This run uses the ASAP7 PDK with modified .lib files. The gates' delay, capacitance and power values were changed, so the results differ from those of the original ASAP7. The other PDK files (.lef, .gds, wire RC) are unchanged.

==> src/rtl/multi_heater_control.sv <==
// Multi-channel bang-bang heater controller: per-channel IIR-filtered ADC, setpoint/hysteresis control, settle and fault.
// Optional HEATER_RUNAWAY_EN adds a per-channel watchdog on continuous heater-on time.
//
// state  | meaning
// OFF    | idle, heater off, no over-temp check
// SETTLE | heater off for SETTLE_CYC cycles after a command
// HEAT   | one-shot heat until filt reaches target
// DONE   | one-shot complete, at_target held
// HOLD   | hysteresis regulation around target
// FAULT  | sticky over-temp / runaway, left only by an OFF command
module multi_heater_control #(
   parameter int CHANNELS    = 2,
   parameter int ADC_W       = 12,
   parameter int FILT_SHIFT  = 4,
   parameter int SETTLE_CYC  = 100,
   parameter int RUNAWAY_CYC = 2**24
) (
   input  logic                      clk_i,
   input  logic                      rst_n_i,
   input  logic [CHANNELS*ADC_W-1:0] adc_code_i,
   input  logic [ADC_W-1:0]          max_code_i,
   input  logic                      cmd_valid_i,
   input  logic [2:0]                cmd_ch_i,
   input  logic [1:0]                cmd_mode_i,
   input  logic [ADC_W-1:0]          cmd_target_i,
   input  logic [ADC_W-1:0]          cmd_hyst_i,
   output logic [CHANNELS-1:0]       heater_en_o,
   output logic [CHANNELS-1:0]       at_target_o,
   output logic [CHANNELS-1:0]       fault_o
);

   localparam logic [2:0] ST_OFF    = 3'd0;
   localparam logic [2:0] ST_SETTLE = 3'd1;
   localparam logic [2:0] ST_HEAT   = 3'd2;
   localparam logic [2:0] ST_DONE   = 3'd3;
   localparam logic [2:0] ST_HOLD   = 3'd4;
   localparam logic [2:0] ST_FAULT  = 3'd5;

   localparam logic [1:0] MODE_OFF  = 2'd0;
   localparam logic [1:0] MODE_ONCE = 2'd1;
   localparam logic [1:0] MODE_RSVD = 2'd3;

   localparam int CNT_W = $clog2(SETTLE_CYC + 1);

   for (genvar g = 0; g < CHANNELS; g++) begin : g_ch
      logic [ADC_W-1:0]        adc;
      logic [ADC_W-1:0]        filt_q, filt_d;
      logic [ADC_W-1:0]        target_q, target_d;
      logic [ADC_W-1:0]        hyst_q, hyst_d;
      logic [1:0]              mode_q, mode_d;
      logic [2:0]              st_q, st_d;
      logic [CNT_W-1:0]        cnt_q, cnt_d;
      logic                    heat_q, heat_d;
      logic                    at_q, at_d;
      logic                    fault_q, fault_d;
      logic signed [ADC_W+1:0] diff, step, sum;
      logic [ADC_W:0]          band_top;
      logic                    cmd_hit, cmd_off, over_temp, trip;

      assign adc       = adc_code_i[g*ADC_W +: ADC_W];
      assign cmd_hit   = cmd_valid_i && (cmd_ch_i == 3'(g));
      assign cmd_off   = (cmd_mode_i == MODE_OFF) || (cmd_mode_i == MODE_RSVD);
      assign over_temp = (st_q != ST_OFF) && (filt_q < max_code_i);
      assign band_top  = {1'b0, target_q} + {1'b0, hyst_q};

      // Extra headroom bit keeps the signed difference and sum exact before saturation.
      always_comb begin
         diff = $signed({2'b00, adc}) - $signed({2'b00, filt_q});
         step = diff >>> FILT_SHIFT;
         sum  = $signed({2'b00, filt_q}) + step;
         if (sum < 0) begin
            filt_d = '0;
         end else if (sum > $signed({2'b00, {ADC_W{1'b1}}})) begin
            filt_d = '1;
         end else begin
            filt_d = sum[ADC_W-1:0];
         end
      end

`ifdef HEATER_RUNAWAY_EN
      localparam int RUN_W = $clog2(RUNAWAY_CYC + 1);
      logic [RUN_W-1:0] run_q, run_d;
      logic             heating;

      assign heating = heat_q && ((st_q == ST_HEAT) || (st_q == ST_HOLD));
      assign run_d   = heating ? run_q + 1'b1 : '0;
      // Trip on the edge that closes the RUNAWAY_CYC-th consecutive heater-on cycle.
      assign trip    = over_temp || (heating && (run_q == RUN_W'(RUNAWAY_CYC - 1)));

      always_ff @(posedge clk_i) begin
         if (!rst_n_i) begin
            run_q <= '0;
         end else begin
            run_q <= run_d;
         end
      end
`else
      assign trip = over_temp;
`endif

      always_comb begin
         st_d     = st_q;
         cnt_d    = cnt_q;
         target_d = target_q;
         hyst_d   = hyst_q;
         mode_d   = mode_q;
         heat_d   = heat_q;
         at_d     = at_q;
         fault_d  = fault_q;
         if (cmd_hit && cmd_off) begin
            target_d = cmd_target_i;
            hyst_d   = cmd_hyst_i;
            mode_d   = cmd_mode_i;
            st_d     = ST_OFF;
            cnt_d    = '0;
            heat_d   = 1'b0;
            at_d     = 1'b0;
            fault_d  = 1'b0;
         end else if (trip) begin
            st_d    = ST_FAULT;
            heat_d  = 1'b0;
            at_d    = 1'b0;
            fault_d = 1'b1;
         end else if (cmd_hit && (st_q != ST_FAULT)) begin
            target_d = cmd_target_i;
            hyst_d   = cmd_hyst_i;
            mode_d   = cmd_mode_i;
            st_d     = ST_SETTLE;
            cnt_d    = CNT_W'(SETTLE_CYC);
            heat_d   = 1'b0;
            at_d     = 1'b0;
         end else begin
            case (st_q)
               ST_SETTLE: begin
                  heat_d = 1'b0;
                  if (cnt_q <= CNT_W'(1)) begin
                     st_d  = (mode_q == MODE_ONCE) ? ST_HEAT : ST_HOLD;
                     cnt_d = '0;
                  end else begin
                     cnt_d = cnt_q - 1'b1;
                  end
               end
               ST_HEAT: begin
                  if (filt_q <= target_q) begin
                     heat_d = 1'b0;
                     at_d   = 1'b1;
                     st_d   = ST_DONE;
                  end else begin
                     heat_d = 1'b1;
                  end
               end
               ST_DONE: begin
                  heat_d = 1'b0;
                  at_d   = 1'b1;
               end
               ST_HOLD: begin
                  // Inside the band the heater keeps its previous drive.
                  if (filt_q <= target_q) begin
                     heat_d = 1'b0;
                     at_d   = 1'b1;
                  end else if ({1'b0, filt_q} >= band_top) begin
                     heat_d = 1'b1;
                     at_d   = 1'b0;
                  end
               end
               ST_FAULT: begin
                  heat_d  = 1'b0;
                  fault_d = 1'b1;
               end
               default: begin
                  heat_d = 1'b0;
                  at_d   = 1'b0;
               end
            endcase
         end
      end

      always_ff @(posedge clk_i) begin
         if (!rst_n_i) begin
            filt_q   <= '1;
            target_q <= '0;
            hyst_q   <= '0;
            mode_q   <= MODE_OFF;
            st_q     <= ST_OFF;
            cnt_q    <= '0;
            heat_q   <= 1'b0;
            at_q     <= 1'b0;
            fault_q  <= 1'b0;
         end else begin
            filt_q   <= filt_d;
            target_q <= target_d;
            hyst_q   <= hyst_d;
            mode_q   <= mode_d;
            st_q     <= st_d;
            cnt_q    <= cnt_d;
            heat_q   <= heat_d;
            at_q     <= at_d;
            fault_q  <= fault_d;
         end
      end

      assign heater_en_o[g] = heat_q;
      assign at_target_o[g] = at_q;
      assign fault_o[g]     = fault_q;
   end

endmodule
==> config.mk <==
export PLATFORM = asap7
export DESIGN_NAME = multi_heater_control
export DESIGN_NICKNAME = d
export VERILOG_FILES = /design/src/rtl/multi_heater_control.sv
export SDC_FILE = /design/constraint.sdc
export NUM_CORES = 1
export LEC_CHECK = 0
export CAP_MARGIN = 15
export CORE_AREA = 1 1 13.9 20.5
export CORNER = WC
export CTS_CLUSTER_SIZE = 40
export DETAILED_ROUTE_END_ITERATION = 7
export DIE_AREA = 0 0 14.9 21.5
export DONT_BUFFER_PORTS = 1
export GPL_TIMING_DRIVEN = 0
export PLACE_DENSITY = 0.72
export SLEW_MARGIN = 10
export SYNTH_ARGS = -nofsm -noshare
export SYNTH_HDL_FRONTEND = slang
export SYNTH_SLANG_ARGS = --single-unit
export WC_NLDM_LIB_FILES = /design/modified/asap7sc7p5t_AO_RVT_SS_nldm_211120.lib /design/modified/asap7sc7p5t_INVBUF_RVT_SS_nldm_220122.lib /design/modified/asap7sc7p5t_OA_RVT_SS_nldm_211120.lib /design/modified/asap7sc7p5t_SIMPLE_RVT_SS_nldm_211120.lib /design/modified/asap7sc7p5t_SEQ_RVT_SS_nldm_220123.lib
==> constraint.sdc <==
# times in ps, capacitances in fF
create_clock -name clk_i -period 880 [get_ports clk_i]
set_input_delay 176 -clock clk_i [delete_from_list [all_inputs] [get_ports clk_i]]
set_output_delay 176 -clock clk_i [all_outputs]
set_load 2 [all_outputs]
==> asap7_excerpts/config.mk <==
# Some lines of asap7/config.mk
# A value set with ?= is a default, which the design's own settings replace.
export DONT_USE_CELLS          = *x1p*_ASAP7* *xp*_ASAP7*
export DONT_USE_CELLS          += SDF* ICG*
export IO_PLACER_H             ?= M4
export IO_PLACER_V             ?= M5
export MIN_ROUTING_LAYER       ?= M2
export MIN_CLK_ROUTING_LAYER   ?= M4
export MAX_ROUTING_LAYER       ?= M7
==> asap7_excerpts/tech.lef <==
# Some lines of asap7/lef/asap7_tech_1x_201209.lef
LAYER M1
  TYPE ROUTING ;
  DIRECTION VERTICAL ;
  PITCH 0.036 ;
  WIDTH 0.018 ;
END M1
LAYER M2
  TYPE ROUTING ;
  DIRECTION HORIZONTAL ;
  WIDTH 0.018 ;
  PITCH 0.045 0.036 ;
END M2
LAYER M3
  TYPE ROUTING ;
  DIRECTION VERTICAL ;
  PITCH 0.036 ;
  WIDTH 0.018 ;
END M3
LAYER M4
  TYPE ROUTING ;
  DIRECTION HORIZONTAL ;
  PITCH 0.048 ;
  WIDTH 0.024 ;
END M4
LAYER M5
  TYPE ROUTING ;
  DIRECTION VERTICAL ;
  PITCH 0.048 ;
  WIDTH 0.024 ;
END M5
LAYER M6
  TYPE ROUTING ;
  DIRECTION HORIZONTAL ;
  PITCH 0.064 ;
  WIDTH 0.032 ;
END M6
LAYER M7
  TYPE ROUTING ;
  DIRECTION VERTICAL ;
  PITCH 0.064 ;
  WIDTH 0.032 ;
  TYPE ROUTING ;
  DIRECTION VERTICAL ;
END M7
# Some lines of asap7/lef/asap7sc7p5t_28_R_1x_220121a.lef
SITE asap7sc7p5t
  CLASS CORE ;
  SIZE 0.054 BY 0.270 ;
END asap7sc7p5t
==> asap7_excerpts/setRC.tcl <==
# Some lines of asap7/setRC.tcl
# Resistance in kohm and capacitance in fF, per um of wire. Final timing uses extracted values instead.
set_layer_rc -layer M2 -resistance 4.62311E-02 -capacitance 1.84542E-01
set_layer_rc -layer M3 -resistance 3.63251E-02 -capacitance 1.53955E-01
set_layer_rc -layer M4 -resistance 2.03083E-02 -capacitance 1.89434E-01
set_layer_rc -layer M5 -resistance 1.93005E-02 -capacitance 1.71593E-01
set_layer_rc -layer M6 -resistance 1.18619E-02 -capacitance 1.76146E-01
set_layer_rc -layer M7 -resistance 1.25311E-02 -capacitance 1.47030E-01
set_wire_rc -signal -resistance 3.23151E-02 -capacitance 1.73323E-01
set_wire_rc -clock -resistance 5.13971E-02 -capacitance 1.44549E-01
==> asap7_excerpts/modified/cells.lib <==
/* modified .lib: these are not the original PDK's values */
/* An excerpt, not the whole library; the values are the modified ones that the flow read. It holds,
   for a selection of cell families, the type with the most total area after synthesis (run 1). Some
   cells of the worst setup path after layout (run 1) are included. Some of that path's arcs have
   their delay table, with only the index points near the path's slews and loads. Where several
   tables fit an arc's edges, the slowest sets its delay; tables that set no delay on this path are
   left out. The other tables are samples, cut to their first index points. All files have the units
   and conditions of the first. Other cells, attributes and tables are omitted. */
/* /design/modified/asap7sc7p5t_AO_RVT_SS_nldm_211120.lib (modified) */
library (asap7sc7p5t_AO_RVT_SS_nldm_211120) {
  delay_model : table_lookup;
  capacitive_load_unit (1,ff);
  leakage_power_unit : "1pW";
  time_unit : "1ps";
  voltage_unit : "1V";
  input_threshold_pct_fall : 50;
  input_threshold_pct_rise : 50;
  nom_voltage : 0.63;
  output_threshold_pct_fall : 50;
  output_threshold_pct_rise : 50;
  slew_lower_threshold_pct_fall : 10;
  slew_lower_threshold_pct_rise : 10;
  slew_upper_threshold_pct_fall : 90;
  slew_upper_threshold_pct_rise : 90;
  lu_table_template (delay_template_7x7_x1) {
    variable_1 : input_net_transition;
    variable_2 : total_output_net_capacitance;
  }
  cell (AO21x1_ASAP7_75t_R) {
    area : 0.08748;
    leakage_power () {
      value : 2297.62;
    }
    pin (Y) {
      direction : output;
      function : "(A1 * A2) + (B)";
      timing () {
        related_pin : "A1";
        timing_sense : positive_unate;
        timing_type : combinational;
        cell_rise (delay_template_7x7_x1) {
          index_1 ("5, 10, 20");
          index_2 ("0.72, 1.44, 2.88");
          values ( \
            "26.2475, 31.8328, 42.1231", \
            "27.5907, 33.1793, 43.4681", \
            "30.1886, 35.7407, 46.0329" \
          );
        }
      }
    }
    pin (A1) {
      direction : input;
      capacitance : 0.524796;
    }
    pin (A2) {
      direction : input;
      capacitance : 0.538817;
    }
    pin (B) {
      direction : input;
      capacitance : 0.539724;
    }
  }
}
/* /design/modified/asap7sc7p5t_INVBUF_RVT_SS_nldm_220122.lib (modified) */
library (asap7sc7p5t_INVBUF_RVT_SS_nldm_211120) {
  lu_table_template (delay_template_7x7_x1) {
    variable_1 : input_net_transition;
    variable_2 : total_output_net_capacitance;
  }
  cell (BUFx2_ASAP7_75t_R) {
    area : 0.0729;
    leakage_power () {
      value : 1942.48;
    }
    pin (Y) {
      direction : output;
      function : "A";
      timing () {
        related_pin : "A";
        timing_sense : positive_unate;
        timing_type : combinational;
        cell_fall (delay_template_7x7_x1) {
          index_1 ("10, 20");
          index_2 ("1.44, 2.88");
          values ( \
            "17.8987, 20.7244", \
            "20.1046, 22.9403" \
          );
        }
      }
    }
    pin (A) {
      direction : input;
      capacitance : 0.46598;
    }
  }
  cell (INVx1_ASAP7_75t_R) {
    area : 0.04374;
    leakage_power () {
      value : 1089.02;
    }
    pin (Y) {
      direction : output;
      function : "!A";
      timing () {
        related_pin : "A";
        timing_sense : negative_unate;
        timing_type : combinational;
        cell_fall (delay_template_7x7_x1) {
          index_1 ("40, 80");
          index_2 ("1.44, 2.88, 5.76");
          values ( \
            "20.9448, 28.4125, 40.8265", \
            "28.7069, 39.1847, 54.5962" \
          );
        }
      }
    }
    pin (A) {
      direction : input;
      capacitance : 0.561403;
    }
  }
}
/* /design/modified/asap7sc7p5t_OA_RVT_SS_nldm_211120.lib (modified) */
library (asap7sc7p5t_OA_RVT_SS_nldm_211120) {
  lu_table_template (delay_template_7x7_x1) {
    variable_1 : input_net_transition;
    variable_2 : total_output_net_capacitance;
  }
  power_lut_template (power_template_7x7_x1) {
    variable_1 : input_transition_time;
    variable_2 : total_output_net_capacitance;
  }
  cell (OA211x2_ASAP7_75t_R) {
    area : 0.11664;
    leakage_power () {
      value : 3142.61;
    }
    pin (Y) {
      direction : output;
      function : "(A1 * B * C) + (A2 * B * C)";
      timing () {
        related_pin : "A1";
        timing_sense : positive_unate;
        timing_type : combinational;
        cell_fall (delay_template_7x7_x1) {
          index_1 ("10, 20");
          index_2 ("2.88, 5.76");
          values ( \
            "42.6126, 49.9879", \
            "44.326, 51.6508" \
          );
        }
      }
      internal_power () {
        related_pin : "C";
        when : "(!A1 * A2 * B)";
        rise_power (power_template_7x7_x1) {
          index_1 ("5, 10");
          index_2 ("1.44, 2.88");
          values ( \
            "0.258125, 0.26489", \
            "0.256912, 0.263696" \
          );
        }
      }
    }
    pin (A1) {
      direction : input;
      capacitance : 0.37559;
    }
    pin (A2) {
      direction : input;
      capacitance : 0.399564;
    }
    pin (B) {
      direction : input;
      capacitance : 0.302902;
    }
    pin (C) {
      direction : input;
      capacitance : 0.311379;
    }
  }
}
/* /design/modified/asap7sc7p5t_SIMPLE_RVT_SS_nldm_211120.lib (modified) */
library (asap7sc7p5t_SIMPLE_RVT_SS_nldm_211120) {
  lu_table_template (delay_template_7x7_x1) {
    variable_1 : input_net_transition;
    variable_2 : total_output_net_capacitance;
  }
  power_lut_template (power_template_7x7_x1) {
    variable_1 : input_transition_time;
    variable_2 : total_output_net_capacitance;
  }
  cell (AND2x2_ASAP7_75t_R) {
    area : 0.08748;
    leakage_power () {
      value : 3455.44;
    }
    pin (Y) {
      direction : output;
      function : "(A * B)";
    }
    pin (A) {
      direction : input;
      capacitance : 0.451971;
    }
    pin (B) {
      direction : input;
      capacitance : 0.495292;
    }
  }
  cell (AND4x1_ASAP7_75t_R) {
    area : 0.10206;
    pin (Y) {
      direction : output;
      function : "(A * B * C * D)";
      timing () {
        related_pin : "D";
        timing_sense : positive_unate;
        timing_type : combinational;
        cell_fall (delay_template_7x7_x1) {
          index_1 ("10, 20");
          index_2 ("0.72, 1.44");
          values ( \
            "25.4984, 29.6676", \
            "29.0823, 33.2604" \
          );
        }
      }
    }
    pin (A) {
      direction : input;
      capacitance : 0.558592;
    }
    pin (B) {
      direction : input;
      capacitance : 0.51605;
    }
    pin (C) {
      direction : input;
      capacitance : 0.512382;
    }
    pin (D) {
      direction : input;
      capacitance : 0.531746;
    }
  }
  cell (MAJx2_ASAP7_75t_R) {
    area : 0.13122;
    leakage_power () {
      value : 2852.09;
    }
    pin (Y) {
      direction : output;
      function : "(A * B) + (A * C) + (B * C)";
      timing () {
        related_pin : "C";
        timing_sense : positive_unate;
        timing_type : combinational;
        when : "(A * !B)";
        cell_fall (delay_template_7x7_x1) {
          index_1 ("5, 10, 20");
          index_2 ("1.44, 2.88, 5.76");
          values ( \
            "25.6238, 28.9936, 34.4911", \
            "26.4506, 29.8204, 35.3216", \
            "28.0166, 31.4026, 36.911" \
          );
        }
      }
      timing () {
        related_pin : "C";
        timing_sense : positive_unate;
        timing_type : combinational;
        when : "(!A * B)";
        cell_fall (delay_template_7x7_x1) {
          index_1 ("5, 10, 20, 40");
          index_2 ("1.44, 2.88, 5.76");
          values ( \
            "25.353, 28.7282, 34.2303", \
            "26.4109, 29.7935, 35.2947", \
            "28.2591, 31.6327, 37.1441", \
            "31.5656, 34.9332, 40.4269" \
          );
        }
      }
    }
    pin (A) {
      direction : input;
      capacitance : 0.389116;
    }
    pin (B) {
      direction : input;
      capacitance : 0.732361;
    }
    pin (C) {
      direction : input;
      capacitance : 0.617835;
    }
  }
  cell (NAND2x1_ASAP7_75t_R) {
    area : 0.08748;
    leakage_power () {
      value : 1336.07;
    }
    pin (Y) {
      direction : output;
      function : "(!A) + (!B)";
      timing () {
        related_pin : "A";
        timing_sense : negative_unate;
        timing_type : combinational;
        cell_rise (delay_template_7x7_x1) {
          index_1 ("5, 10");
          index_2 ("0.72, 1.44");
          values ( \
            "14.7943, 19.4853", \
            "16.4193, 21.1507" \
          );
        }
      }
    }
    pin (A) {
      direction : input;
      capacitance : 0.795413;
    }
    pin (B) {
      direction : input;
      capacitance : 0.795022;
    }
  }
  cell (NOR2x1_ASAP7_75t_R) {
    area : 0.08748;
    leakage_power () {
      value : 1812.39;
    }
    pin (Y) {
      direction : output;
      function : "(!A * !B)";
      timing () {
        related_pin : "A";
        timing_sense : negative_unate;
        timing_type : combinational;
        cell_rise (delay_template_7x7_x1) {
          index_1 ("5, 10");
          index_2 ("0.72, 1.44");
          values ( \
            "10.0402, 13.3883", \
            "11.2153, 14.5882" \
          );
        }
      }
    }
    pin (A) {
      direction : input;
      capacitance : 0.855587;
    }
    pin (B) {
      direction : input;
      capacitance : 0.869645;
    }
  }
  cell (OR2x2_ASAP7_75t_R) {
    area : 0.08748;
    leakage_power () {
      value : 2456.07;
    }
    pin (Y) {
      direction : output;
      function : "(A) + (B)";
    }
    pin (A) {
      direction : input;
      capacitance : 0.435191;
    }
    pin (B) {
      direction : input;
      capacitance : 0.447875;
    }
  }
  cell (OR4x1_ASAP7_75t_R) {
    area : 0.10206;
    pin (Y) {
      direction : output;
      function : "(A) + (B) + (C) + (D)";
      timing () {
        related_pin : "A";
        timing_sense : positive_unate;
        timing_type : combinational;
        cell_fall (delay_template_7x7_x1) {
          index_1 ("20, 40, 80");
          index_2 ("0.72, 1.44");
          values ( \
            "56.5592, 63.3676", \
            "61.818, 68.6155", \
            "72.6444, 79.6081" \
          );
        }
      }
    }
    pin (A) {
      direction : input;
      capacitance : 0.509669;
    }
    pin (B) {
      direction : input;
      capacitance : 0.46909;
    }
    pin (C) {
      direction : input;
      capacitance : 0.465385;
    }
    pin (D) {
      direction : input;
      capacitance : 0.48295;
    }
  }
  cell (XNOR2x2_ASAP7_75t_R) {
    area : 0.16038;
    leakage_power () {
      value : 2722.37;
    }
    pin (Y) {
      direction : output;
      function : "(A * B) + (!A * !B)";
      timing () {
        related_pin : "B";
        timing_sense : positive_unate;
        timing_type : combinational;
        when : "A";
        cell_fall (delay_template_7x7_x1) {
          index_1 ("20, 40, 80");
          index_2 ("1.44, 2.88");
          values ( \
            "27.7845, 31.3484", \
            "30.7411, 34.2928", \
            "35.8734, 39.5252" \
          );
        }
      }
      internal_power () {
        related_pin : "B";
        when : "!A";
        rise_power (power_template_7x7_x1) {
          index_1 ("5, 10");
          index_2 ("1.44, 2.88, 5.76");
          values ( \
            "0.394724, 0.400355, 0.405807", \
            "0.391112, 0.396625, 0.402097" \
          );
        }
      }
    }
    pin (A) {
      direction : input;
      capacitance : 0.902191;
    }
    pin (B) {
      direction : input;
      capacitance : 0.858791;
    }
  }
}
/* /design/modified/asap7sc7p5t_SEQ_RVT_SS_nldm_220123.lib (modified) */
library (asap7sc7p5t_SEQ_RVT_SS_nldm_220123) {
  lu_table_template (delay_template_7x7) {
    variable_1 : input_net_transition;
    variable_2 : total_output_net_capacitance;
  }
  power_lut_template (passive_power_template_7x1) {
    variable_1 : input_transition_time;
  }
  cell (DFFHQNx1_ASAP7_75t_R) {
    area : 0.2916;
    leakage_power () {
      value : 4155.68;
    }
    pin (QN) {
      direction : output;
      function : "IQN";
      timing () {
        related_pin : "CLK";
        timing_sense : non_unate;
        timing_type : rising_edge;
        cell_fall (delay_template_7x7) {
          index_1 ("20, 40");
          index_2 ("5.76, 11.52");
          values ( \
            "106.776, 135.735", \
            "113.132, 142.143" \
          );
        }
      }
    }
    pin (CLK) {
      direction : input;
      capacitance : 0.30818;
      internal_power () {
        when : "(!D * !QN)";
        fall_power (passive_power_template_7x1) {
          index_1 ("5, 10");
          values ( \
            "0.464841, 0.462675" \
          );
        }
      }
    }
    pin (D) {
      direction : input;
      capacitance : 0.362061;
    }
    ff (IQN,IQNN) {
      clocked_on : "CLK";
      next_state : "!D";
    }
  }
}
The following results are with the modified .lib, not the original.
The excerpt's cells in the synthesized netlist (run 1):

Cells by type
* DFFHQNx1: number 102, area of all instances 29.743 um2
* XNOR2x2: number 75, area of all instances 12.028 um2
* OA211x2: number 78, area of all instances 9.098 um2
* BUFx2: number 123, area of all instances 8.967 um2
* NAND2x1: number 102, area of all instances 8.923 um2
* MAJx2: number 62, area of all instances 8.136 um2
* AO21x1: number 48, area of all instances 4.199 um2
* OR2x2: number 40, area of all instances 3.499 um2
* INVx1: number 76, area of all instances 3.324 um2
* AND2x2: number 37, area of all instances 3.237 um2
* NOR2x1: number 20, area of all instances 1.750 um2
* AND4x1: number 13, area of all instances 1.327 um2
* OR4x1: number 13, area of all instances 1.327 um2
* types not in the excerpt (30): number 304, area of all instances 39.206 um2
* all cells: number 1093, area of all instances 134.763 um2

Cell delays on the worst setup path of the routed design (run 1):

Loads are pin plus wire capacitance. Wire resistance can move a delay away from a plain table lookup.

* kind: register to register
* clock arrival at the launching flip-flop: 56.1 ps

Arcs
* DFFHQNx1: arc CLK->QN, edge in and out rise->fall, input wire delay 0.0 ps, input transition 24.7 ps, load 6.12 fF, arc delay 109.8 ps, arrival at the output 166.0 ps
* AND2x2: arc A->Y, edge in and out fall->fall, input wire delay 0.7 ps, input transition 81.0 ps, load 1.32 fF, arc delay 54.7 ps, arrival at the output 221.4 ps
* OA211x2: arc A1->Y, edge in and out fall->fall, input wire delay 0.1 ps, input transition 17.3 ps, load 4.26 fF, arc delay 47.0 ps, arrival at the output 268.5 ps
* OR3x1: arc C->Y, edge in and out fall->fall, input wire delay 0.4 ps, input transition 30.6 ps, load 0.83 fF, arc delay 53.0 ps, arrival at the output 321.8 ps
* XNOR2x2: arc B->Y, edge in and out fall->fall, input wire delay 0.1 ps, input transition 21.3 ps, load 1.51 fF, arc delay 28.1 ps, arrival at the output 350.0 ps
* OR2x2: arc B->Y, edge in and out fall->fall, input wire delay 0.1 ps, input transition 12.3 ps, load 0.51 fF, arc delay 35.9 ps, arrival at the output 386.0 ps
* BUFx2: arc A->Y, edge in and out fall->fall, input wire delay 0.0 ps, input transition 15.7 ps, load 1.71 fF, arc delay 19.7 ps, arrival at the output 405.7 ps
* FAx1: arc CI->CON, edge in and out fall->rise, input wire delay 0.1 ps, input transition 9.9 ps, load 2.79 fF, arc delay 34.7 ps, arrival at the output 440.5 ps
* INVx1: arc A->Y, edge in and out rise->fall, input wire delay 0.4 ps, input transition 71.0 ps, load 1.59 fF, arc delay 27.9 ps, arrival at the output 468.8 ps
* OR4x1: arc A->Y, edge in and out fall->fall, input wire delay 0.1 ps, input transition 29.8 ps, load 0.41 fF, arc delay 56.2 ps, arrival at the output 525.1 ps
* OA211x2: arc B->Y, edge in and out fall->fall, input wire delay 0.0 ps, input transition 20.2 ps, load 0.64 fF, arc delay 41.2 ps, arrival at the output 566.3 ps
* AND4x1: arc D->Y, edge in and out fall->fall, input wire delay 0.1 ps, input transition 15.3 ps, load 0.88 fF, arc delay 28.3 ps, arrival at the output 594.7 ps
* MAJx2: arc C->Y, edge in and out fall->fall, input wire delay 0.1 ps, input transition 14.6 ps, load 1.62 fF, arc delay 27.6 ps, arrival at the output 622.4 ps
* MAJx2: arc C->Y, edge in and out fall->fall, input wire delay 0.1 ps, input transition 12.4 ps, load 0.73 fF, arc delay 25.2 ps, arrival at the output 647.7 ps
* MAJx2: arc C->Y, edge in and out fall->fall, input wire delay 0.1 ps, input transition 9.5 ps, load 1.74 fF, arc delay 27.0 ps, arrival at the output 674.8 ps
* MAJx2: arc C->Y, edge in and out fall->fall, input wire delay 0.2 ps, input transition 12.9 ps, load 0.68 fF, arc delay 25.2 ps, arrival at the output 700.1 ps
* MAJx2: arc C->Y, edge in and out fall->fall, input wire delay 0.0 ps, input transition 9.3 ps, load 3.32 fF, arc delay 30.4 ps, arrival at the output 730.6 ps
* OR4x1: arc D->Y, edge in and out fall->fall, input wire delay 0.4 ps, input transition 18.1 ps, load 0.39 fF, arc delay 60.9 ps, arrival at the output 791.9 ps
* OA211x2: arc B->Y, edge in and out fall->fall, input wire delay 0.0 ps, input transition 20.0 ps, load 0.61 fF, arc delay 41.0 ps, arrival at the output 833.0 ps
* BUFx2: arc A->Y, edge in and out fall->fall, input wire delay 0.0 ps, input transition 15.2 ps, load 0.46 fF, arc delay 17.1 ps, arrival at the output 850.1 ps

* data arrival time: 850.2 ps
* required time: 933.9 ps
* setup slack: 83.7 ps

The following results are with the modified .lib, not the original.
==> results of run 1 <==
critical path: cells and delay by family (launching register included):
family	cells	cell delay [ps]
buf+inv	3	65
fa+ha+maj	6	170
compound gates	3	129
flops	1	110
xor+xnor	1	28
simple gates	6	289
routing by layer:
layer  global-route usage [%]  wire, um
M2                       21.4       998
M3                       22.4      1420
M4                       4.38       285
M5                       2.04        53
M6                          0         0
M7                          0         0
flip-flops by register name (all words and copies together), names as in the netlist:
name / count
g_ch.mode_q: 4
g_ch.at_q: 2
g_ch.cnt_q: 14
g_ch.hyst_q: 24
g_ch.filt_q: 24
g_ch.target_q: 24
g_ch.fault_q: 2
g_ch.heat_q: 2
g_ch.st_q: 6
cell families (layout without fill, tap and decap cells):
family / after synthesis / in the layout / share of synthesized area (%)
flops: 102 / 102 / 22.1
xor+xnor: 122 / 122 / 14.5
buf+inv: 205 / 221 / 9.64
fa+ha+maj: 69 / 69 / 7.10
simple gates: 308 / 308 / 20.8
compound gates: 287 / 287 / 25.9
Yosys cell counts, types with 9 or more instances:
| cell | number | share of area [%] |
|---|---|---|
| AND2x2 | 37 | 2.4 |
| AND3x1 | 35 | 2.3 |
| AND4x1 | 13 | 0.98 |
| AND5x1 | 9 | 0.78 |
| AO21x1 | 48 | 3.1 |
| AO221x1 | 14 | 1.5 |
| AO22x1 | 13 | 1.3 |
| AOI21x1 | 20 | 1.7 |
| BUFx2 | 123 | 6.7 |
| DFFHQNx1 | 102 | 22 |
| INVx1 | 76 | 2.5 |
| MAJx2 | 62 | 6.0 |
| NAND2x1 | 102 | 6.6 |
| NOR2x1 | 20 | 1.3 |
| OA211x2 | 78 | 6.8 |
| OA21x2 | 35 | 2.7 |
| OA22x2 | 22 | 2.4 |
| OAI21x1 | 15 | 1.3 |
| OR2x2 | 40 | 2.6 |
| OR3x1 | 29 | 1.9 |
| OR4x1 | 13 | 0.98 |
| XNOR2x2 | 75 | 8.9 |
| XOR2x2 | 47 | 5.6 |
power groups by stage:
stage / Clock (mW) / Combinational [mW] / Sequential [mW]
3_5_place_dp: 0 / 0.411 / 0.160
6_report: 0.0586 / 0.413 / 0.156
3_3_place_gp: 0 / 0.410 / 0.160
4_1_cts: 0.0593 / 0.412 / 0.156
2_1_floorplan: 0 / 0.385 / 0.156
5_1_grt: 0.0626 / 0.430 / 0.158
area by class of cell:
cell class	instances	share of cell area (%)
well taps	142	2.94
multi-input cells	786	65.4
clock inverters	5	0.321
inverters	76	2.36
plain buffers	129	6.87
clock buffers	11	0.892
flip-flops and latches	102	21.2
per-stage QoR:
| step | total power [mW] | cells | area [um^2] | hold slack, ps | utilization (%) |
|---|---|---|---|---|---|
| 2_1_floorplan | 0.541 | 1093 | 135 | 78.8 | - |
| 3_3_place_gp | 0.570 | 1235 | 139 | 81.7 | 56.4 |
| 3_5_place_dp | 0.571 | 1235 | 139 | 81.8 | 56.4 |
| 4_1_cts | 0.628 | 1251 | 141 | 82.5 | 57.1 |
| 5_1_grt | 0.650 | 1251 | 141 | 87.3 | 57.1 |
| 6_report | 0.627 | 1251 | 141 | 82.5 | 57.1 |
worst min-delay path by stage:
| stage | start | endpoint | depth (start not counted) |
|---|---|---|---|
| after detailed placement | g_ch[1].cnt_q[6] | g_ch[1].cnt_q[6] | 2 |
| after global routing | g_ch[1].heat_q | g_ch[1].heat_q | 2 |
| after CTS | g_ch[1].cnt_q[6] | g_ch[1].cnt_q[6] | 2 |
| final | g_ch[1].cnt_q[6] | g_ch[1].cnt_q[6] | 2 |
| after floorplan | g_ch[1].cnt_q[6] | g_ch[1].cnt_q[6] | 2 |
| after global placement | g_ch[1].cnt_q[6] | g_ch[1].cnt_q[6] | 2 |
==> impl_results.md, run 1 <==
- Critical path data arrival time: roughly 850 ps
- Gr ovfl total: 0
- First-pass GRT wire length: 4.31 mm
- Syn-to-layout area delta: 4.34%
- Pwr dens: roughly 4500 nW/um^2
- RePlAce Congestion: approximately 0.57
- Rel. slew slack: around half
- Port bufs: 0
- Most frequent cells in the layout: BUFx2, NAND2x1, DFFHQNx1
- Register area share after synthesis: between 20% and 30%
- Fillcell total: 1,356
- Fmax: roughly 1.3 GHz
- Setup slack after layout: approximately 84 ps
- Ys async rst share: 0%
- Root Driver: BUFx4
- Status: finished clean
- Tmin final: about 800 ps
- Antenna fix cells: 0
- Reg area: about 30 um^2
- R2R depth: 19
- Worst r2r dst: g_ch[0].filt_q[10]
- Core area: ~250 um^2
- Final #Nets: roughly 1,200
- Post-CTS sizing: 0
- Startpoint types: flop
- Post-DP HPWL: between 2 and 2.5 mm
- Initial Util: a little over half
- Yosys Warn Count: 1
- Largest net degree at the start of global routing: 19
- Row count: approximately 70
- Mapped Area: between 100 and 150 um^2
- Vias in the first global route: between 8,000 and 9,000
- RSZ-0062 raised after global routing: no
- Detailed Routing Iterations Pass 1: 4
- Max incr delay on CP: between 100 and 150 ps
- # setup viols final: 0
- Cell variety after synth: 43
- Multi-input gate area: between 90 and 100 um^2
- Crit path max-delay cell type: DFFHQNx1
- Vias after detailed routing: between 9,000 and 10,000
- Setup TNS: 0 ps
- Die Area: around 320 um^2
- Cts hold-fix bufs: 0
- #FFs+latches synth: about 100
- CTS Buffer Depth: 2
- Final period util: roughly nine tenths
- CTS Buf Count: 9
- Crit path cell chain: AND2x2, OA211x2, OR3x1, XNOR2x2, OR2x2, BUFx2, FAx1, INVx1, OR4x1, OA211x2, AND4x1, MAJx2, MAJx2, MAJx2, MAJx2, MAJx2, OR4x1, OA211x2, BUFx2
- Clock power frac: 9.3%
- WL/cell: 2.20 um
- Final ANT Viol Nets: 0
- Logic pwr share: 65.8%
- Mapped Cells: about 1,100
- # H-tree levels: 3
- Syn nets: about 1,200
- Sw Ratio: between 30% and 40%
- Prevailing post-synth register cell: DFFHQNx1
- Syn avg cell area: roughly 0.12 um^2
- Crit path required time: about 930 ps
- Internal power: around 0.43 mW
- Clk slew on worst S/H paths: 25 ps
- Clk sink count: 102
- Psw: between 0.15 and 0.2 mW
- Dpl ws: ~40 ps
- Gr usage total: between 10% and 20%
- Final Hold Fails: 0
- Cell mode on critical path: MAJx2
- Origin of the critical flop-to-flop path: g_ch[0].filt_q[1]
- Final Skew: 4.91 ps
- Number of I/O pins: between 70 and 80
- Slew Viols, Final: 0
- CTS tree: built
- Chip width: ~15 um
- Worst reg2reg setup slack: around 84 ps
- Clock Latency Late Sink: ~58 ps
- LEAKAGE: 2260 nW
- Sequential share of power: about a quarter
- Element type at the critical path end: flop
- DRC viols: 0
- Crit path from: g_ch[0].filt_q[1]
- Commonest non-fill, non-tap cell in the layout: BUFx2
- Tightest Pin Transition: between 150 and 200 ps
- Final WL: 2.75 mm
- Max cap viols: 0
- Setup Crit Path Kind: flop to flop
- Worst Hold Class: flop to flop
- Maximum vdd drop: roughly 2.1 mV
- Vias per cell: approximately 7.7
- Vert. Die Dim: between 20 and 25 um
- Setup bufs post-CTS: 0
- Crit-path max FO: 9
- Share of layout cells above drive strength 1: about half
- Initial DRC count: between 100 and 150
- Worst Setup EP: g_ch[0].filt_q[10]
Note: power is estimated with default switching activity, not from simulation.
==> run 2, diff against run 1 <==
--- a/config.mk
+++ b/config.mk
@@ -13,7 +13,7 @@
 export DIE_AREA = 0 0 14.9 21.5
 export DONT_BUFFER_PORTS = 1
 export GPL_TIMING_DRIVEN = 0
-export PLACE_DENSITY = 0.72
+export PLACE_DENSITY = 0.75
 export SLEW_MARGIN = 10
 export SYNTH_ARGS = -nofsm -noshare
 export SYNTH_HDL_FRONTEND = slang
==> constraint.sdc (replaced) <==
# times in ps, capacitances in fF
create_clock -name clk_i -period 640 [get_ports clk_i]
set_input_delay 128 -clock clk_i [delete_from_list [all_inputs] [get_ports clk_i]]
set_output_delay 128 -clock clk_i [all_outputs]
set_load 2 [all_outputs]
The following results are with the modified .lib, not the original.
==> run 2 against run 1 <==
The flow now finishes with violations (negative setup slack). Register-to-register slack worse by 130 ps. Count of clock-buffer cells in the layout is 2 lower. Clock skew is 0.41 ps higher. Critical endpoint unchanged.
==> impl_results.md, run 2 (same netlist as run 1, synthesis figures left out) <==
- Status: complete, but fails checks
- Violated checks: negative setup slack
- Chip width: about 15 um
- Final Hold Fails: 0
- Sw Ratio: approximately a third
- Slew Viols, Final: 0
- Fmax: around 1.5 GHz
- Number of I/O pins: 74
- Critical path data arrival time: between 700 and 800 ps
- Root Driver: BUFx4
- Tmin final: 683 ps
- Internal power: slightly above 0.6 mW
- RePlAce Congestion: a little under 0.6
- CTS tree: built
- Setup Crit Path Kind: flop to flop
- Clk sink count: ~100
- Dpl ws: -146 ps
- Area post-placement: about 140 um^2
- Clock Latency Late Sink: between 50 and 60 ps
- Fillcell total: approximately 1,400
- Psw: roughly 0.29 mW
- CTS Buf Count: 9
- Vert. Die Dim: ~22 um
- Reg area: just under 30 um^2
- Setup slack after layout: -42.5 ps
- Clk slew on worst S/H paths: roughly 30 ps
- Antenna fix cells: 0
- Final Skew: about 5.3 ps
- Gr usage total: 10.3%
- Wl on M2: approximately 1 mm
- Final WL: 2.78 mm
- DRC viols: 0
- Design Area, Final: approximately 150 um^2
- Logic pwr share: between 60 and 70%
- Die Area: about 320 um^2
- RSZ-0062 raised after global routing: yes
- Port bufs: 0
- Crit-path max FO: 2
- Sequential share of power: between 20% and 30%
- Crit path required time: 697 ps
- Vias per cell: around 7.6
- M3 routed WL: ~1.5 mm
- Core area: ~250 um^2
- Startpoint types: flop
- Share of layout cells above drive strength 1: between 50 and 60%
- Most frequent cells in the layout: DFFHQNx1, BUFx2, NAND2x1
- Biggest regs: g_ch.filt_q x24, g_ch.hyst_q x24, g_ch.target_q x24
- Tightest Pin Transition: 160 ps
- Gr ovfl total: 0
- Rel. slew slack: between 50% and 60%
- Vias after detailed routing: 9,750
- Post-DP HPWL: between 2 and 2.5 mm
- Max cap viols: 0
- CTS Buffer Depth: 2
- Row count: 71
- Initial Util: a little over half
- First-pass GRT wire length: around 4.3 mm
- Vias in the first global route: about 8,800
- Worst Hold Class: primary input to flop
- M4 Wirelength: about 260 um
- LEAKAGE: between 2000 and 2500 nW
- Syn-to-layout area delta: 9.04%
- Final period util: 107%
- Commonest non-fill, non-tap cell in the layout: DFFHQNx1
- Final #Nets: between 1,000 and 1,500
- Multi-input gate area: about 93 um^2
- Largest net degree at the start of global routing: 22
- Element type at the critical path end: flop
- # setup viols final: 4
- Worst reg2reg setup slack: -43 ps
- # H-tree levels: 3
- Clock power frac: a little under a tenth
- Maximum vdd drop: roughly 2.8 mV
- Pwr dens: between 6000 and 7000 nW/um^2
- Initial DRC count: approximately 240
- Final ANT Viol Nets: 0
- Detailed Routing Iterations Pass 1: 3
- Power consumption: 0.902 mW
- WL/cell: between 2 and 2.5 um
==> run 2: worst max-delay path: stages, from the launching register on <==
cell and delay [ps]:
DFFHQNx1 77, BUFx3 22, XOR2x2 25, OA211x2 43, OR3x1 50, XNOR2x2 28
OR2x2 41, FAx1 26, INVx1 20, OR4x1 59, OA211x2 41, AND4x1 25
MAJx2 27, MAJx2 25, MAJx2 28, MAJx2 25, MAJx2 27, OR4x1 53
OA211x2 41
==> run 2: final timing paths <==
| check | from | end | cells after the start |
|---|---|---|---|
| max | g_ch[0].filt_q[3] | g_ch[0].filt_q[10] | 18 |
| max reg2reg | g_ch[0].filt_q[3] | g_ch[0].filt_q[10] | 18 |
| min reg2reg | g_ch[1].cnt_q[6] | g_ch[1].cnt_q[6] | 2 |
| min | cmd_target_i[1] | g_ch[1].target_q[1] | 1 |
==> run 2: metal layers <==
metal | vias up | GRT usage [%] | part of all wire [%]
M7 | - | 0 | 0
M2 | 5394 | 21.2 | 36
M1 | 3873 | - | -
M5 | 0 | 1.62 | 1.8
M4 | 51 | 4.01 | 9.3
M3 | 432 | 23.0 | 53
M6 | 0 | 0 | 0
==> run 2: area by class of cell <==
type,count,area share (%)
Timing Repair Buffer,48,3.28
Multi-Input combinational cell,786,63.4
Clock inverter,7,0.794
Tap cell,142,2.82
Clock buffer,9,0.625
Sequential cell,102,20.2
Buffer,113,6.54
Inverter,76,2.26
==> run 2: power by group through the flow <==
stage	registers, mW	logic, mW	clock network [mW]
after CTS	0.211	0.596	0.0827
after detailed placement	0.219	0.565	0
after global placement	0.219	0.562	0
after global routing	0.213	0.631	0.0874
after floorplan	0.215	0.530	0
final	0.211	0.609	0.0819
==> run 2: metrics by stage <==
step | setup TNS [ps] | instances | utilization, % | hold slack, ps
final | -72.1 | 1283 | 59.6 | 82.8
after global routing | -173 | 1283 | 59.6 | 78.9
after CTS | -65.2 | 1279 | 58.5 | 83.3
after detailed placement | -2174 | 1235 | 56.6 | 82.6
after global placement | -2071 | 1235 | 56.6 | 84.2
after floorplan | -535 | 1093 | - | 78.8
==> run 2: what timing repair did <==
| item | CTS | global route |
|---|---|---|
| hold buffers | 0 | 0 |
| setup buffers | 30 | 14 |
| gates cloned | 2 | 2 |
| pin swaps | 28 | 35 |
| setup endpoints to repair | 65 | 64 |
| gates resized for setup | 3 | 49 |
==> run 3, diff against run 2 <==
--- a/config.mk
+++ b/config.mk
@@ -12,8 +12,9 @@
 export DETAILED_ROUTE_END_ITERATION = 7
 export DIE_AREA = 0 0 14.9 21.5
 export DONT_BUFFER_PORTS = 1
-export GPL_TIMING_DRIVEN = 0
+export GPL_TIMING_DRIVEN = 1
 export PLACE_DENSITY = 0.75
+export SETUP_SLACK_MARGIN = 20.0
 export SLEW_MARGIN = 10
 export SYNTH_ARGS = -nofsm -noshare
 export SYNTH_HDL_FRONTEND = slang
The following results are with the modified .lib, not the original.
==> run 3 against run 2 <==
The flow still finishes with violations (negative setup slack). Power up 1.2%. Combinational power up 2%. Hold slack worse by 2.9 ps. Via count down 3.1%. First-iteration DRC count fell by 8.9%. Die area unchanged. Register-to-register slack gained 13 ps. Wire length fell by 0.43%. Largest cell class unchanged. Largest power group unchanged.
==> impl_results.md, run 3 (same netlist as run 1, synthesis figures left out) <==
- Gr usage total: roughly a tenth
- Number of I/O pins: 74
- # setup viols final: 4
- Initial Util: ~55%
- CTS tree: built
- Violated checks: negative setup slack
- Core area: between 200 and 250 um^2
- Cell mode on critical path: MAJx2
- Element type at the critical path end: flop
- Final #Nets: between 1,000 and 1,500
- Critical path data arrival time: 727 ps
- Slew Viols, Final: 0
- Final WL: 2.77 mm
- WL/cell: ~2.2 um
- Vert. Die Dim: around 22 um
- Row count: 71
- Tmin final: between 600 and 700 ps
- Antenna fix cells: 0
- Final Hold Fails: 0
- Largest net degree at the start of global routing: a little over 80
- Cts hold-fix bufs: 0
- Status: complete, but fails checks
- RSZ-0062 raised after global routing: yes
- Gr ovfl total: 0
- Crit path max-delay cell type: DFFHQNx1
- Setup slack after layout: -30.0 ps
- Fmax: approximately 1.5 GHz
- Detailed Routing Iterations Pass 1: 4
- Startpoint types: flop
- CTS Buffer Depth: 2
- Die Area: between 300 and 400 um^2
- DRC viols: 0
- Commonest non-fill, non-tap cell in the layout: DFFHQNx1
- Vias per cell: about 7.7
- Clk sink count: 102
- Biggest regs: g_ch.filt_q x24, g_ch.hyst_q x24, g_ch.target_q x24
- Max incr delay on CP: around 84 ps
- Fin util: between 50% and 60%
- # H-tree levels: 3
- Chip width: around 15 um
- Setup Crit Path Kind: flop to flop
- Clk slew on worst S/H paths: 29 ps
- Vias after detailed routing: about 9,500
- Maximum vdd drop: between 2 and 3 mV
- Most frequent cells in the layout: DFFHQNx1, BUFx3, OA211x2
- Crit path cell chain: AND2x2, OA211x2, OR3x1, XNOR2x2, OR2x2, FAx1, INVx1, OR4x1, OA211x2, AND4x1, MAJx2, MAJx2, MAJx2, MAJx2, MAJx2, OR4x1, OA211x2
- Clock Latency Late Sink: between 50 and 60 ps
- Worst Hold Class: primary input to flop
- Final Skew: just under 5 ps
- Final period util: 105%
- Max cap viols: 0
- Tightest Pin Transition: 158 ps
- LEAKAGE: 2370 nW
- Crit-path max FO: 3
- Pwr dens: ~6300 nW/um^2
- Root Driver: BUFx4
- CTS Buf Count: 9
- CP Buf/Inv Count: 1
- Port bufs: 0
- Syn-to-layout area delta: 7.29%
- Power consumption: ~0.9 mW
- Vias in the first global route: between 8,000 and 9,000
- Initial DRC count: around 220
- Rel. slew slack: a little over 50%
- Share of layout cells above drive strength 1: between 50% and 60%
- RePlAce Congestion: about 0.58
- First-pass GRT wire length: 4.21 mm
- Post-DP HPWL: around 2.2 mm
- CP delay by family, top: simple AND/OR/NAND/NOR gates
- Crit path required time: 697 ps
- Final ANT Viol Nets: 0
==> run 3: cell types whose count changed in the layout (fill, tap and decap cells not counted), moves of 2 or more <==
| cell | delta |
|---|---|
| CKINVDCx5p33 | +3 |
| BUFx4f | -3 |
| NAND2x2 | +8 |
| BUFx3 | +39 |
| BUFx6f | +4 |
| BUFx2 | -89 |
| INVx5 | -2 |
| BUFx12f | -2 |
| NAND2x1 | -8 |
==> run 3: final timing paths <==
| path | startpoint | to | slack [ps] | depth (start not counted) |
|---|---|---|---|---|
| worst max-delay path | g_ch[0].filt_q[1] | g_ch[0].filt_q[10] | -30 | 17 |
| worst min-delay path | rst_n_i | g_ch[1].filt_q[2] | 80 | 1 |
| worst max register to register | g_ch[0].filt_q[1] | g_ch[0].filt_q[10] | -30 | 17 |
| worst min register to register | g_ch[1].cnt_q[6] | g_ch[1].cnt_q[6] | 82 | 2 |
==> run 3: through the flow <==
stage                     worst slack, ps  TNS, ps  area, um^2  std cells  hold WS (ps)
after floorplan                      -119     -524         136       1093          78.8
after global placement              -74.7     -834         137       1186          81.0
after detailed placement            -83.4     -958         137       1186          81.7
after CTS                           -23.4    -40.2         141       1212          61.2
after global routing                -41.4     -107         145       1232          69.8
final                               -30.0    -62.6         145       1232          79.8
==> run 3: per-layer routing <==
metal | part of all wire [%] | vias up | global-route usage, % | wire length, um
M1 | - | 3771 | - | -
M2 | 33 | 5237 | 19.0 | 919
M3 | 55 | 383 | 23.6 | 1520
M4 | 8.1 | 60 | 3.27 | 225
M5 | 3.7 | 0 | 3.03 | 102
M6 | 0 | 0 | 0 | 0
M7 | 0 | - | 0 | 0
==> run 3: cell type report <==
type | instances | area, um^2
clock buffers | 9 | 0.919
clock inverters | 7 | 1.56
fillers | 1298 | 102
inverters | 76 | 3.32
multi-input cells | 786 | 93.8
flip-flops and latches | 102 | 29.7
well taps | 142 | 4.14
repair buffers | 110 | 11.1
==> run 3: what timing repair did <==
item,in CTS,in global routing
endpoints found under the setup margin,21,38
pin swaps,11,23
gates cloned,0,4
resized for setup,2,37
setup buffers,10,16
==> run 3: where the power goes <==
group	internal (mW)	switching (mW)
clock	0.0329	0.0490
sequential	0.192	0.0175
combinational	0.399	0.221
